### config.mk
export PLATFORM = ihp-sg13g2
export DESIGN_NAME = qucs_netlist_emitter
export DESIGN_NICKNAME = d
export VERILOG_FILES = /design/src/rtl/qucs_netlist_emitter.sv
export SDC_FILE = /design/constraint.sdc
export NUM_CORES = 1
export LEC_CHECK = 0
export ABC_AREA = 1
export BUFFER_PORTS_ARGS = -buffer_cell sg13g2_buf_4
export CORE_UTILIZATION = 28
export CTS_BUF_LIST = sg13g2_buf_16
export DETAILED_ROUTE_END_ITERATION = 12
export PLACE_DENSITY = 0.43
export SLEW_MARGIN = 20
export SYNTH_ARGS = -nofsm -noshare
export SYNTH_HDL_FRONTEND = slang
export SYNTH_SLANG_ARGS = --single-unit
### constraint.sdc
create_clock -name clk -period 2.07 [get_ports clk]
set_input_delay 0 -clock clk [delete_from_list [all_inputs] [get_ports clk]]
set_output_delay 0 -clock clk [all_outputs]
set_load 0.05 [all_outputs]
### src/rtl/qucs_netlist_emitter.sv
// Turns one binary R/C/L record into one qucsator netlist line, streamed out as ASCII bytes.
// First byte appears VAL_W+1 cycles after acceptance, then one byte per cycle while out_ready is high.
module qucs_netlist_emitter #(
    parameter int IDX_W = 8,
    parameter int VAL_W = 16
) (
    input  logic             clk,
    input  logic             rst_n,
    input  logic             in_valid,
    output logic             in_ready,
    input  logic [1:0]       in_type,
    input  logic [IDX_W-1:0] in_inst,
    input  logic [IDX_W-1:0] in_p,
    input  logic [IDX_W-1:0] in_n,
    input  logic [VAL_W-1:0] in_val,
    input  logic [2:0]       in_exp,
    output logic             out_valid,
    input  logic             out_ready,
    output logic [7:0]       out_data,
    output logic             err,
    output logic [15:0]      rec_count
);
    localparam logic [3:0] IDLE = 4'd0, CONV = 4'd1, EMIT_TYPE = 4'd2, EMIT_INST = 4'd3,
                           EMIT_P = 4'd4, EMIT_N = 4'd5, EMIT_VAL = 4'd6, EMIT_UNIT = 4'd7,
                           EMIT_EOL = 4'd8, ERR = 4'd9;

    logic [3:0]       state;
    logic [4:0]       cnt;
    logic [2:0]       pos, dig;
    logic [1:0]       typ;
    logic [2:0]       exq;
    logic [VAL_W-1:0] sh_i, sh_p, sh_n, sh_v;
    logic [19:0]      b_i, b_p, b_n, b_v;
    logic [7:0]       tch;
    logic             adv;

    function automatic logic [19:0] dd_step(input logic [19:0] b, input logic bit_in);
        logic [19:0] t;
        t = b;
        for (int k = 0; k < 5; k++)
            if (t[4*k +: 4] >= 4'd5) t[4*k +: 4] = t[4*k +: 4] + 4'd3;
        return {t[18:0], bit_in};
    endfunction

    // Index of the most significant non-zero digit; 0 for a zero value so "0" still prints
    function automatic logic [2:0] msd(input logic [19:0] b);
        logic [2:0] m;
        m = 3'd0;
        for (int k = 1; k < 5; k++)
            if (b[4*k +: 4] != 4'd0) m = 3'(k);
        return m;
    endfunction

    function automatic logic [7:0] dch(input logic [19:0] b, input logic [2:0] d);
        logic [3:0] nb;
        case (d)
            3'd0:    nb = b[3:0];
            3'd1:    nb = b[7:4];
            3'd2:    nb = b[11:8];
            3'd3:    nb = b[15:12];
            default: nb = b[19:16];
        endcase
        return 8'h30 + {4'h0, nb};
    endfunction

    function automatic logic [7:0] node_byte(input logic [19:0] b, input logic [2:0] ps, input logic [2:0] d);
        logic [7:0] c;
        if (b == 20'd0) begin
            case (ps)
                3'd0:    c = "g";
                3'd1:    c = "n";
                3'd2:    c = "d";
                default: c = " ";
            endcase
        end else begin
            case (ps)
                3'd0:    c = "_";
                3'd1:    c = "n";
                3'd2:    c = "e";
                3'd3:    c = "t";
                3'd4:    c = dch(b, d);
                default: c = " ";
            endcase
        end
        return c;
    endfunction

    assign in_ready  = (state == IDLE);
    assign err       = (state == ERR);
    assign out_valid = (state >= EMIT_TYPE) && (state <= EMIT_EOL);
    assign adv       = out_valid && out_ready;
    assign tch       = (typ == 2'd0) ? "R" : (typ == 2'd1) ? "C" : "L";

    always_comb begin
        out_data = 8'h00;
        case (state)
            EMIT_TYPE: out_data = (pos == 3'd1) ? ":" : tch;
            EMIT_INST: out_data = (pos == 3'd0) ? dch(b_i, dig) : " ";
            EMIT_P:    out_data = node_byte(b_p, pos, dig);
            EMIT_N:    out_data = node_byte(b_n, pos, dig);
            EMIT_VAL: begin
                case (pos)
                    3'd0:    out_data = tch;
                    3'd1:    out_data = "=";
                    3'd2:    out_data = "\"";
                    3'd3:    out_data = dch(b_v, dig);
                    default: out_data = " ";
                endcase
            end
            EMIT_UNIT: begin
                if (pos == 3'd0) begin
                    case (exq)
                        3'd0:    out_data = "f";
                        3'd1:    out_data = "p";
                        3'd2:    out_data = "n";
                        3'd3:    out_data = "u";
                        3'd4:    out_data = "m";
                        3'd6:    out_data = "k";
                        3'd7:    out_data = "M";
                        default: out_data = 8'h00;
                    endcase
                end else if (typ == 2'd0) begin
                    case (pos)
                        3'd1:    out_data = "O";
                        3'd2:    out_data = "h";
                        3'd3:    out_data = "m";
                        default: out_data = "\"";
                    endcase
                end else begin
                    out_data = (pos == 3'd1) ? ((typ == 2'd1) ? "F" : "H") : "\"";
                end
            end
            EMIT_EOL:  out_data = 8'h0A;
            default:   out_data = 8'h00;
        endcase
    end

    always_ff @(posedge clk or negedge rst_n) begin
        if (!rst_n) begin
            state <= IDLE; cnt <= '0; pos <= '0; dig <= '0; typ <= '0; exq <= '0;
            sh_i <= '0; sh_p <= '0; sh_n <= '0; sh_v <= '0;
            b_i <= '0; b_p <= '0; b_n <= '0; b_v <= '0;
            rec_count <= '0;
        end else begin
            case (state)
                IDLE: if (in_valid) begin
                    typ <= in_type; exq <= in_exp; cnt <= '0;
                    sh_i <= VAL_W'(in_inst); sh_p <= VAL_W'(in_p); sh_n <= VAL_W'(in_n); sh_v <= in_val;
                    b_i <= '0; b_p <= '0; b_n <= '0; b_v <= '0;
                    state <= (in_type == 2'd3) ? ERR : CONV;
                end
                ERR: state <= IDLE;
                CONV: begin
                    b_i <= dd_step(b_i, sh_i[VAL_W-1]); sh_i <= sh_i << 1;
                    b_p <= dd_step(b_p, sh_p[VAL_W-1]); sh_p <= sh_p << 1;
                    b_n <= dd_step(b_n, sh_n[VAL_W-1]); sh_n <= sh_n << 1;
                    b_v <= dd_step(b_v, sh_v[VAL_W-1]); sh_v <= sh_v << 1;
                    cnt <= cnt + 5'd1;
                    if (cnt == 5'(VAL_W - 1)) begin
                        state <= EMIT_TYPE;
                        pos   <= '0;
                    end
                end
                default: if (adv) begin
                    case (state)
                        EMIT_TYPE:
                            if (pos == 3'd2) begin state <= EMIT_INST; pos <= '0; dig <= msd(b_i); end
                            else pos <= pos + 3'd1;
                        EMIT_INST:
                            if (pos != 3'd0) begin state <= EMIT_P; pos <= '0; dig <= msd(b_p); end
                            else if (dig == 3'd0) pos <= 3'd1;
                            else dig <= dig - 3'd1;
                        EMIT_P, EMIT_N: begin
                            // Digit position loops on pos 4 until the units digit is out
                            if ((state == EMIT_P ? b_p : b_n) != 20'd0 && pos == 3'd4) begin
                                if (dig == 3'd0) pos <= 3'd5;
                                else dig <= dig - 3'd1;
                            end else if (pos == (((state == EMIT_P ? b_p : b_n) == 20'd0) ? 3'd3 : 3'd5)) begin
                                pos <= '0;
                                if (state == EMIT_P) begin state <= EMIT_N; dig <= msd(b_n); end
                                else begin state <= EMIT_VAL; dig <= msd(b_v); end
                            end else pos <= pos + 3'd1;
                        end
                        EMIT_VAL:
                            if (pos == 3'd3) begin
                                if (dig == 3'd0) pos <= 3'd4;
                                else dig <= dig - 3'd1;
                            end else if (pos == 3'd4) begin
                                state <= EMIT_UNIT;
                                pos   <= (exq == 3'd5) ? 3'd1 : 3'd0;
                            end else pos <= pos + 3'd1;
                        EMIT_UNIT:
                            if (pos == ((typ == 2'd0) ? 3'd4 : 3'd2)) state <= EMIT_EOL;
                            else pos <= pos + 3'd1;
                        EMIT_EOL: begin
                            state     <= IDLE;
                            rec_count <= rec_count + 16'd1;
                        end
                        default: state <= IDLE;
                    endcase
                end
            endcase
        end
    end
endmodule

Word-level counts from Yosys, hierarchy flattened
Cells that the tools add are included.
- equality and inequality tests: 44
- order comparisons: 22
- reduce and logical (&&, ||, !) cells: 43
- multiplexer cells: 121
- $add $sub $neg: 28
- bitwise operators: 2
- operator list (kind ; count):
    20-bit one-hot mux with 2 select lines ; 4
    4-bit two-way mux ; 38
    16-bit one-hot mux with 2 select lines ; 4
    3-bit two-way mux ; 37
    4-bit by 3-bit greater-or-equal comparator with 1-bit output (second input constant) ; 20
    4-bit nonzero test ; 18
    7-bit one-hot mux with 5 select lines ; 2
    4-bit by 2-bit adder with 4-bit output (second input constant) ; 16
    16-bit two-way mux ; 4
    4-bit one-hot mux with 4 select lines ; 4
    20-bit logical NOT ; 3
    8-bit one-hot mux with 7 select lines ; 1
    7-bit one-hot mux with 7 select lines ; 1
    7-bit one-hot mux with 3 select lines ; 2
    20-bit two-way mux ; 2
    8-bit two-way mux ; 4
    6-bit by 4-bit adder with 7-bit output (first input constant) ; 4
    7-bit one-hot mux with 4 select lines ; 1
    5-bit != test (second input constant) ; 5
    7-bit two-way mux ; 3
    4-bit one-hot mux with 5 select lines ; 1
    20-bit nonzero test ; 1
    3-bit by 2-bit equality test with 1-bit output (second input constant) ; 6
    16-bit by 1-bit adder with 16-bit output (second input constant) ; 1
    other kinds (44) ; 78
- input bits: 49
- flip-flop bits (word level): 180
- logic and storage cells: 275

Depth between registers and ports, before layout
Gate-level depths: netlist of the first run.
- word-level depth: 10
- depth in mapped cells: 15
- mapped depth without buffers: 14

Least setup slack after synthesis of the first run
OpenSTA, ideal clock, no wires.
- kind: flip-flop to flip-flop
- start: register state[3]
- end: register state[2]
- setup slack: 0.660 ns
- buffers on the path: 0
- stages on the path, launching flop included: 12
- arrival: 1.282 ns
- library setup time: 0.128 ns
- cell sequence: dfrbpq_1 > nor2_1 > inv_1 > nor2_1 > inv_1 > nor2_1 > a221oi_1 > nand2_1 > nor2_1 > nand2_2 > nand2_1 > o21ai_1
- elaborated cells on any way between the ends: 34
- classes of those cells: 2 x order compare; 18 x eq/ne; 5 x mux; 9 x reduce/logical
- RTL lines (element ; RTL line ; RTL):
    start, declared ; 27 ; logic [3:0] state;
    start signal, assigned ; 150 ; state <= (in_type == 2'd3) ? ERR : CONV;
    4-bit logical NOT (*) ; - ;
    via in_ready ; 10 ; output logic in_ready,
    5-bit != test (no source line), or another cell as far along ; - ;
    10-bit AND reduction (no source line) ; - ;
Mark *: on every way through the listed nets, which the timed path passes. The rest lies on a longest branch. The select of a mux whose other input is x is not followed.
A chain may end at the register's enable or synchronous reset.

Worst setup path after layout of the first run
- start: register pos[0]
- end: output port out_data[2]
- cells in the longest elaborated chain, start to end: 5
- elaborated cells on any way between the ends: 18
- classes of those cells: 4 x eq/ne; 13 x mux; 1 x reduce/logical
- ends and longest elaborated chain (element ; RTL line ; RTL):
    start, declared ; 29 ; logic [2:0] pos, dig;
    start signal, assigned ; 168 ; else pos <= pos + 3'd1;
    start signal, assigned ; 182 ; end else pos <= pos + 3'd1;
    start signal, assigned ; 190 ; pos <= (exq == 3'd5) ? 3'd1 : 3'd0;
    3-bit by 2-bit equality test with 1-bit output, or another cell as far along ; 76, 102, 123 ;
    7-bit one-hot mux with 3 select lines or 7-bit two-way mux (tied branches) ; 123, 130 ;
    8-bit two-way mux ; 122 ; end else if (typ == 2'd0) begin
    8-bit two-way mux ; 111 ; if (pos == 3'd0) begin
    8-bit one-hot mux with 7 select lines (*) ; 96 ; case (state)
    end, declared ; 19 ; output logic [7:0] out_data,
Every way passes the cells marked *; elsewhere a longest branch is shown, timed or not.

==> metrics.md, run 1 <==
| Metric | Value |
|---|---|
| Status | `finished, violations left` |
| Failing checks | `max-fanout violations` |
| CP max stage delay | `between 200 and 250 ps` |
| Crit-path slowest cell | `dfrbpq_1` |
| Tcrit/Tclk final | `between 80% and 90%` |
| Dominant synthesized flop cell | `dfrbpq_1` |
| ANT cells | `0` |
| Mapped Nets | `~1,400` |
| Max-fanout violation count | `1` |
| Most numerous cell on the critical path | `nand2_1` |
| Min Tclk post-route | `between 1500 and 2000 ps` |
| CTS root buf | `buf_16` |
| Slew HR | `about nine tenths` |
| Fin area | `23,000 um2` |
| Setup TNS | `0 ps` |
| Crit-path max FO | `7` |
| Post-layout util | `between 30% and 40%` |
| Layout cell share with drive strength beyond 1 | `between 10% and 20%` |
| Largest net degree at the start of global routing | `17` |
| Die Span X | `a little under 300 um` |
| Crit Path Category | `reg2out` |
| Netlist cell types | `35` |
| 1st-pass router iterations | `4` |
| Worst path cell trace | `buf_2, nand2_1, nor2_2, inv_1, nand2_1, a22oi_1, nor4_1, nand3_1, buf_4` |
| Lkg Pwr | `around 2800 nW` |
| Max VDD drop | `11,400 uV` |
| Post-synthesis cell area | `approximately 18,000 um2` |
| TritonCTS Buffers | `a little under 50` |
| Initial antenna violation count | `0` |
| Drt drc | `0` |
| Syn_area_per_cell | `around 14 um2` |
| Clk Latency, worst-skew pair | `around 290 ps` |
| Max_cap viols | `0` |
| Vias | `between 9,000 and 10,000` |
| Worst setup EP type | `output pin` |
| RSZ-0062 raised after global routing | `no` |
| Synth Instances | `roughly 1,300` |
| Buffer and inverter count on the worst path | `3` |
| Synthesis-to-finish area growth | `24.5%` |
| Die height | `292 um` |
| Power per cell area | `691 nW/um2` |
| CTS max path bufs | `3` |
| Final wirelength | `43,900 um` |
| Vias in the first global route | `between 9,000 and 10,000` |
| Row cnt | `67` |
| Grt ovf | `0` |
| Pre-CTS setup slack | `between 300 and 400 ps` |
| Post-DP Area | `19,900 um2` |
| NumNets Final | `about 1,600` |
| Clock skew after layout | `8.37 ps` |
| Commonest cells in the netlist | `220 x nand2_1, 189 x o21ai_1, 180 x dfrbpq_1` |
| Final ANT Viol Nets | `0` |
| Critical path arrival | `around 1800 ps` |
| Sequential-to-total area share from yosys stat | `about 48%` |
| Synthesized flop and latch total | `180` |
| Final setup fails | `0` |
| I/O Pins | `76` |
| Clock slew at reported path FFs | `20 ps` |
| Delay-heaviest family, CP | `simple AND/OR/NAND/NOR gates` |
| Synth top area share | `between 40% and 50%` |
| Fmax | `around 550 MHz` |
| Die area | `between 80,000 and 90,000 um2` |
| Initial Utilization | `between 20 and 30%` |
| Total Routing Usage GR | `between 6 and 7%` |
| Via density | `slightly above 6` |
| Top post-synthesis cells by area | `dfrbpq_1 48%, o21ai_1 9.3%, nand2_1 8.6%` |
| Routed len/inst | `between 20 and 30 um` |
| GPL Wtd Cong | `about 0.51` |
| # port buffers | `74` |
| Initial DRC count | `404` |
| Crit path required time | `between 2000 and 2500 ps` |
| HP Class | `in2reg` |
| Total core area | `between 60,000 and 70,000 um2` |
| Most numerous cell in the Yosys netlist | `nand2_1` |
| CTS tree | `built` |
| Max-slew violations | `0` |
| Dpl hpwl | `~34,000 um` |
| Well Taps | `0` |
| FF-to-FF setup slack | `a little over 400 ps` |
| H-Tree Depth | `5` |
| Post-synth top area cell | `dfrbpq_1` |
| CP startpoint kind | `register` |
| Post-route setup slack | `236 ps` |
| Slew @ Worst Pin | `approximately 280 ps` |
| TritonCTS Sinks | `between 150 and 200` |
| First-pass GRT wire length | `~68,000 um` |
| Ys Warns | `1` |
| Final Hold Viols | `0` |
registers in the layout (all words and copies together), names as in the netlist:
| register | count |
|---|---|
| b_i | 20 |
| b_n | 20 |
| b_p | 20 |
| b_v | 20 |
| rec_count | 16 |
| sh_i | 16 |
| sh_n | 16 |
| sh_p | 16 |
| sh_v | 16 |
| cnt | 5 |
| state | 4 |
| dig | 3 |
| exq | 3 |
| pos | 3 |
| typ | 2 |
kinds of logic after synthesis:
logic type	count (synthesis)	synth area share, %
flops	180	47.7
xor+xnor	19	1.49
compound gates	354	18.4
buf+inv	228	8.12
simple gates	549	24.2
other cells	1	0.0393
worst register-to-register path: cells and delay by family, from the launching register on:
family | cells | stage delay (ps)
AOI/OAI and AO/OA | 2 | 140
and+or+nand+nor | 3 | 250
DFF | 1 | 220
buffers and inverters | 6 | 920
layer usage:
| layer | share of wire (%) | vias to the layer above | global-route usage (%) | wire, um |
|---|---|---|---|---|
| Metal1 | - | 5000 | - | - |
| Metal2 | 51 | 4379 | 15.7 | 22400 |
| Metal3 | 47 | 134 | 11.6 | 20500 |
| Metal4 | 2.2 | 0 | 0.181 | 973 |
| Metal5 | 0 | - | 0 | 0 |
timing repair:
| action | 4_1_cts | 5_1_grt |
|---|---|---|
| endpoints found under the setup margin | 0 | 3 |
| hold buffers | 48 | 0 |
| setup buffers | 0 | 0 |
| resized for setup | 0 | 7 |
| hold endpoints to repair | 51 | 0 |
cell type report:
| class | count | area, um2 |
|---|---|---|
| Timing Repair Buffer | 240 | 2740 |
| Clock buffer | 49 | 2220 |
| Sequential cell | 180 | 8820 |
| Multi-Input combinational cell | 922 | 8170 |
| Clock inverter | 12 | 65.3 |
| Fill cell | 4233 | 41900 |
| Tie cell | 1 | 7.26 |
| Inverter | 170 | 978 |
power breakdown:
group | total [mW] | internal (mW) | switching, mW
Clock | 4.86 | 3.45 | 1.41
Combinational | 4.54 | 1.52 | 3.02
Sequential | 6.50 | 6.06 | 0.439
placed cells by master (no fill, tap or decap), drive strengths merged, types with 3 or more instances in the layout:
master	count
nor2	161
inv	182
a21oi	96
xnor2	14
nand3b	3
or2	3
nor4	6
a22oi	45
o21ai	189
a21o	13
dlygate4sd3	48
nor2b	7
dfrbpq	180
a221oi	11
nand4	10
nand2b	40
nand3	64
buf	241
nor3	15
nand2	232
xor2	5
and2	7
final timing paths:
kind                                           startpoint                         to  cells past startpoint
min in group asynchronous                           rst_n        sh_p[3]$_DFFE_PN0P_                      2
worst min register to register  rec_count[15]$_DFFE_PN0P_  rec_count[15]$_DFFE_PN0P_                      1
worst max-delay path                   pos[0]$_DFFE_PN0P_                out_data[2]                      9
worst min-delay path                             in_valid         cnt[2]$_DFFE_PN0P_                      3
max in group asynchronous                           rst_n       sh_p[12]$_DFFE_PN0P_                      5
worst max register to register       state[3]$_DFFE_PN0P_        sh_p[3]$_DFFE_PN0P_                     11
through the flow:
| step | power, mW | hold slack (ps) | std cells |
|---|---|---|---|
| 5_1_grt | 16.8 | 236 | 1574 |
| 3_3_place_gp | 11.1 | 171 | 1465 |
| 4_1_cts | 16.0 | 223 | 1574 |
| 2_1_floorplan | 9.46 | 81.5 | 1331 |
| 6_report | 15.9 | 254 | 1574 |
| 3_5_place_dp | 11.1 | 172 | 1465 |
(Power assumes the default switching activity.)
==> inputs of run 2 (changes only) <==
--- a/config.mk
+++ b/config.mk
@@ -10,7 +10,8 @@
 export CORE_UTILIZATION = 28
 export CTS_BUF_LIST = sg13g2_buf_16
 export DETAILED_ROUTE_END_ITERATION = 12
-export PLACE_DENSITY = 0.43
+export PLACE_DENSITY = 0.45
+export SETUP_SLACK_MARGIN = 0.5
 export SLEW_MARGIN = 20
 export SYNTH_ARGS = -nofsm -noshare
 export SYNTH_HDL_FRONTEND = slang
==> run 2 against run 1 <==
Compared with the run above:
- register-to-register slack gained 170 ps
- die area is the same
- the flow still finishes with violations (max-fanout violations)
- flip-flop and latch count is the same
- global-route usage shrank 0.12 points
- largest power group unchanged
- clock-buffer cell count is the same
- critical endpoint is now out_data[1]
- power grew 3.0%
- via count grew 2.4%
- critical path type unchanged
- clock power is essentially flat
- core utilization grew 1.1 points
==> metrics.md, run 2 (synthesized netlist as in run 1, its figures left out) <==
| Metric | Value |
|---|---|
| Total core area | `64,900 um2 (unchanged)` |
| Well Taps | `0 (unchanged)` |
| Commonest non-fill, non-tap cell in the layout | `nand2_1` |
| Layout cell share with drive strength beyond 1 | `17.5% (+5.2 points)` |
| Metal3 usage | `11.1% (-0.51 points)` |
| CTS root buf | `buf_16` |
| 1st-pass router iterations | `4 (unchanged)` |
| Final setup fails | `0 (unchanged)` |
| Final ANT Viol Nets | `0 (unchanged)` |
| First-pass GRT wire length | `67,000 um (-0.81%)` |
| Delay-heaviest family, CP | `simple AND/OR/NAND/NOR gates` |
| Lkg Pwr | `2720 nW (-1.4%)` |
| ANT cells | `0 (unchanged)` |
| Grt Metal2 use | `15.9% (+0.16 points)` |
| Dpl hpwl | `32,700 um (-3.5%)` |
| Failing checks | `max-fanout violations` |
| Critical path arrival | `1680 ps (-150 ps)` |
| NumNets Final | `1,653 (+2.5%)` |
| Max_cap viols | `0 (unchanged)` |
| Slew HR | `89.6% (+0.69 points)` |
| I/O Pins | `76 (unchanged)` |
| Grt ovf | `0 (unchanged)` |
| RSZ-0062 raised after global routing | `yes` |
| Largest net degree at the start of global routing | `17 (unchanged)` |
| Max-fanout violation count | `1 (unchanged)` |
| Most numerous cell on the critical path | `buf_8` |
| Fillers | `4,220 (-0.31%)` |
| Slew @ Worst Pin | `260 ps (-17.4 ps)` |
| CTS tree | `built` |
| Via density | `6.04 (about the same)` |
| Most frequent cells in the layout | `214 x nand2_1, 189 x o21ai_1, 163 x dfrbpq_1` |
| Crit-path max FO | `6 (-1)` |
| Crit-path slowest cell | `dfrbpq_2` |
| Drt drc | `0 (unchanged)` |
| Crit path required time | `2070 ps (about the same)` |
| TritonCTS Buffers | `49 (unchanged)` |
| Clk Latency, worst-skew pair | `290 ps (about the same)` |
| Clock slew at reported path FFs | `20 ps (about the same)` |
| HP Class | `in2reg` |
| Buffer and inverter count on the worst path | `5 (+2)` |
| Crit Path Category | `reg2out` |
| Metal4 Track Usage GR | `0.101% (-0.080 points)` |
| H-Tree Depth | `5 (unchanged)` |
| Tcrit/Tclk final | `81.2% (-7.4 points)` |
| Die Span X | `292 um (unchanged)` |
| Row cnt | `67 (unchanged)` |
| Final Hold Viols | `0 (unchanged)` |
| Final wirelength | `43,300 um (-1.3%)` |
| Die area | `85,200 um2 (unchanged)` |
| Min Tclk post-route | `1680 ps (-153 ps)` |
| Status | `finished, violations left` |
| Clock skew after layout | `7.33 ps (-1.03 ps)` |
| Post-layout util | `36.5% (+1.1 points)` |
| Initial DRC count | `419 (+3.7%)` |
| # port buffers | `74 (unchanged)` |
| Vias | `9,745 (+2.4%)` |
| Die height | `292 um (unchanged)` |
| Setup TNS | `0 ps (unchanged)` |
| Worst path cell trace | `buf_8, inv_4, nand2_2, inv_4, buf_8, a22oi_1, nand3_1, a221oi_1, nand2b_1, nand3_1, buf_8` |
| Initial Utilization | `28.5% (unchanged)` |
| Vias in the first global route | `9,971 (+0.75%)` |
| Synthesis-to-finish area growth | `28.3%` |
| CP max stage delay | `230 ps (about the same)` |
| TritonCTS Sinks | `180 (unchanged)` |
| Initial antenna violation count | `0 (unchanged)` |
| Worst setup EP type | `output pin` |
| Fmax | `595 MHz (+9.1%)` |
| GPL Wtd Cong | `0.503 (-1.2%)` |
| Hold_ws | `251 ps (-2.50 ps)` |
| Power per cell area | `691 nW/um2 (about the same)` |
| Max-slew violations | `0 (unchanged)` |
| Total Routing Usage GR | `6.67% (-0.12 points)` |
| Max VDD drop | `19,000 uV (+67%)` |
| Routed len/inst | `26.8 um (-3.7%)` |
| CP startpoint kind | `register` |
| Most crowded layer after global routing | `Metal2` |
| CTS max path bufs | `3 (unchanged)` |
## run 2: changes by cell type in the layout (fill, tap and decap cells not counted), moves of 5 or more
cell,previous run,this run
nor2_1,134,118
dfrbpq_1,180,163
nor2_2,27,43
buf_2,7,28
nand2_1,219,214
dfrbpq_2,0,17
nand2_2,13,18
buf_8,0,8
inv_1,167,162
buf_4,76,84
## run 2: what timing repair did
item	CTS	global route
setup buffers	22	29
pin swaps	19	33
setup endpoints to repair	98	123
hold endpoints to repair	51	0
resized for setup	61	50
hold buffers	48	0
## run 2: cell type report
class / instances / area (um2) / share of cell area, %
clock inverter: 12 / 65.3 / 0.275
tie: 1 / 7.26 / 0.0306
inverter: 170 / 1000 / 4.22
timing repair buffer: 280 / 3260 / 13.7
sequential: 180 / 8850 / 37.3
multi-input combinational: 922 / 8310 / 35.0
clock buffer: 49 / 2220 / 9.37
## run 2: per-stage QoR
step,setup slack (ps),power [mW],instances,cell area (um2)
2_1_floorplan,660,9.46,1331,18500
3_3_place_gp,358,11.0,1454,19800
3_5_place_dp,336,11.0,1454,19800
4_1_cts,368,16.2,1585,23300
5_1_grt,282,17.3,1614,23700
6_report,389,16.4,1614,23700
## run 2: report_power, final
group / internal (mW) / total (mW) / switching (mW)
Clock: 3.45 / 4.83 / 1.39
Sequential: 6.07 / 6.54 / 0.461
Combinational: 1.87 / 5.01 / 3.14
Total: 11.4 / 16.4 / 4.98
## run 2: path summary, 6_finish.rpt
path	from	slack [ps]	depth (start not counted)	end
worst max-delay path	dig[2]$_DFFE_PN0P_	390	11	out_data[1]
worst min-delay path	in_valid	250	3	cnt[2]$_DFFE_PN0P_
worst max register to register	state[3]$_DFFE_PN0P_	580	13	state[2]$_DFFE_PN0P_
worst min register to register	rec_count[15]$_DFFE_PN0P_	280	1	rec_count[15]$_DFFE_PN0P_
max in group asynchronous	rst_n	1090	5	b_i[6]$_DFFE_PN0P_
min in group asynchronous	rst_n	330	2	sh_p[8]$_DFFE_PN0P_
## run 2: routing by layer
layer	share of wire, %	routed length, um
Metal2	52	22500
Metal3	45	19700
Metal4	2.6	1130
Metal5	0.039	17
## run 2: worst min-delay path, delay by kind of cell
family                 cells  cell delay [ps]
AOI/OAI and AO/OA          1               60
buffers and inverters      2              440
==> inputs of run 3 (changes only) <==
==> constraint.sdc (replaced) <==
create_clock -name clk -period 1.6 [get_ports clk]
set_input_delay 0 -clock clk [delete_from_list [all_inputs] [get_ports clk]]
set_output_delay 0 -clock clk [all_outputs]
set_load 0.05 [all_outputs]
==> run 3 against run 2 <==
Compared with the run above:
- the run still ends with max-fanout violations unresolved
- routed wire length increased by 9.1%
- register-to-register slack got worse by 550 ps
- die area unchanged
- clock power increased by 30%
- clock skew increased by 2.1 ps
- flip-flop and latch count unchanged
- via count increased by 5.4%
- cell count increased by 8.9%
- power increased by 58%
- first-iteration DRC count increased by 11%
- core utilization increased by 7.1 points
- critical path type unchanged
- critical endpoint unchanged
==> metrics.md, run 3 (synthesized netlist as in run 1, its figures left out) <==
| Metric | Value |
|---|---|
| Largest net degree at the start of global routing | `17 (unchanged)` |
| H-Tree Depth | `5 (unchanged)` |
| Crit Path Category | `reg2out` |
| Hold_ws | `238 ps (-13.2 ps)` |
| Grt ovf | `0 (unchanged)` |
| Final Hold Viols | `0 (unchanged)` |
| Crit path required time | `1600 ps (-470 ps)` |
| Placed insts | `1,498 (+3.0%)` |
| Post-DP Area | `20,500 um2 (+3.2%)` |
| # port buffers | `74 (unchanged)` |
| Final Power | `25.9 mW (+58%)` |
| Routed len/inst | `26.9 um (+0.16%)` |
| ANT cells | `0 (unchanged)` |
| Non-Filler Instances | `1,758 (+8.9%)` |
| Max-fanout violation count | `1 (unchanged)` |
| I/O Pins | `76 (unchanged)` |
| Synthesis-to-finish area growth | `53.2%` |
| Post-route setup slack | `19.2 ps (-370 ps)` |
| Final setup fails | `0 (unchanged)` |
| HP Class | `in2reg` |
| CTS max path bufs | `3 (unchanged)` |
| Critical path arrival | `1580 ps (-100 ps)` |
| Die area | `85,200 um2 (unchanged)` |
| Pre-CTS setup slack | `32.3 ps (-304 ps)` |
| Power per cell area | `916 nW/um2 (+33%)` |
| Cells on worst reg2reg path | `16 (+3)` |
| RSZ-0062 raised after global routing | `yes` |
| Clock skew after layout | `9.47 ps (+2.13 ps)` |
| Max-slew violations | `0 (unchanged)` |
| Well Taps | `0 (unchanged)` |
| NumNets Final | `1,796 (+8.7%)` |
| Wire length on Metal2 | `24,800 um (+10%)` |
| Metal4 Wirelength | `1420 um (+26%)` |
| Total core area | `64,900 um2 (unchanged)` |
| CTS tree | `built` |
| Buffer and inverter count on the worst path | `2 (-3)` |
| Layout cell share with drive strength beyond 1 | `28.4% (+11 points)` |
| Vias | `10,270 (+5.4%)` |
| Post-layout util | `43.6% (+7.1 points)` |
| Max_cap viols | `0 (unchanged)` |
| Routed wl Metal3 | `21,000 um (+6.8%)` |
| Max VDD drop | `15,800 uV (-17%)` |
| CTS root buf | `buf_16` |
| Lkg Pwr | `2560 nW (-5.6%)` |
| Delay-heaviest family, CP | `simple AND/OR/NAND/NOR gates` |
| FF-to-FF setup slack | `30 ps (-550 ps)` |
| Setup TNS | `0 ps (unchanged)` |
| Slew @ Worst Pin | `268 ps (+7.83 ps)` |
| Via density | `5.84 (-3.2%)` |
| Die height | `292 um (unchanged)` |
| TritonCTS Buffers | `49 (unchanged)` |
| TritonCTS Sinks | `180 (unchanged)` |
| Total Routing Usage GR | `7.12% (+0.45 points)` |
| Initial DRC count | `467 (+11%)` |
| Initial Utilization | `28.5% (unchanged)` |
| CP max stage delay | `220 ps (about the same)` |
| Fin area | `28,300 um2 (+19%)` |
| Row cnt | `67 (unchanged)` |
| Commonest non-fill, non-tap cell in the layout | `o21ai_1` |
| Status | `finished, violations left` |
| Levels on crit path | `9 (-2)` |
| Initial antenna violation count | `0 (unchanged)` |
| Dpl hpwl | `34,000 um (+3.9%)` |
| Clock slew at reported path FFs | `20 ps (about the same)` |
| 1st-pass router iterations | `5 (+1)` |
| Worst setup EP type | `output pin` |
| Slew HR | `89.3% (-0.31 points)` |
| Vias in the first global route | `10,430 (+4.6%)` |
| Tcrit/Tclk final | `between 90 and 100%` |
| Min Tclk post-route | `approximately 1600 ps` |
| Fmax | `around 630 MHz` |
| Drt drc | `0 (unchanged)` |
| Final ANT Viol Nets | `0 (unchanged)` |
| CP startpoint kind | `register` |
| Failing checks | `max-fanout violations` |
| Worst path cell trace | `nand2_2, nor2_2, buf_8, a22oi_1, nand3_1, a221oi_1, nand2b_1, nand3_1, buf_8` |
| Crit-path slowest cell | `nand3_1` |
| Final wirelength | `47,300 um (+9.1%)` |
| GPL Wtd Cong | `0.507 (+0.68%)` |
| Worst Hold Depth | `3 (unchanged)` |
| Most frequent cells in the layout | `189 x o21ai_1, 159 x nand2_1, 156 x dfrbpq_1` |
| Die Span X | `292 um (unchanged)` |
| First-pass GRT wire length | `70,800 um (+5.8%)` |
| Clk Latency, worst-skew pair | `300 ps (about the same)` |
| Crit-path max FO | `5 (-1)` |
==> run 3: path summary, 6_finish.rpt <==
kind	start	end
max in group asynchronous	rst_n	sh_n[15]$_DFFE_PN0P_
min reg2reg	sh_i[7]$_DFFE_PN0P_	sh_i[8]$_DFFE_PN0P_
min	in_valid	cnt[2]$_DFFE_PN0P_
max reg2reg	state[0]$_DFFE_PN0P_	state[0]$_DFFE_PN0P_
max	dig[1]$_DFFE_PN0P_	out_data[1]
min in group asynchronous	rst_n	sh_p[4]$_DFFE_PN0P_
==> run 3: timing repair <==
item,in CTS,in global routing
hold endpoints to repair,51,1
hold buffers,47,1
gates resized for setup,282,170
endpoints found under the setup margin,182,184
pin swaps,94,104
setup buffers,83,67
==> run 3: tightest hold or removal path, delay by kind of cell <==
kind / cells / cell delay, ps
AO/OA/AOI/OAI: 1 / 60
buffers and inverters: 2 / 440
==> run 3: where the power goes <==
part / internal [mW] / switching, mW
registers: 7.87 / 0.580
logic: 6.10 / 5.11
clock network: 4.46 / 1.82
==> run 3: cell type report <==
class / instances / area (um2)
Fill cell: 3865 / 36600
Clock inverter: 13 / 70.8
Sequential cell: 180 / 8860
Inverter: 170 / 1050
Multi-Input combinational cell: 922 / 8730
Tie cell: 1 / 7.26
Clock buffer: 49 / 2220
Timing Repair Buffer: 423 / 7370
==> run 3: layer usage <==
| metal | part of all wire, % | track usage [%] |
|---|---|---|
| Metal3 | 44 | 11.8 |
| Metal2 | 52 | 17.0 |
| Metal5 | 0.091 | 0 |
| Metal4 | 3.0 | 0.161 |
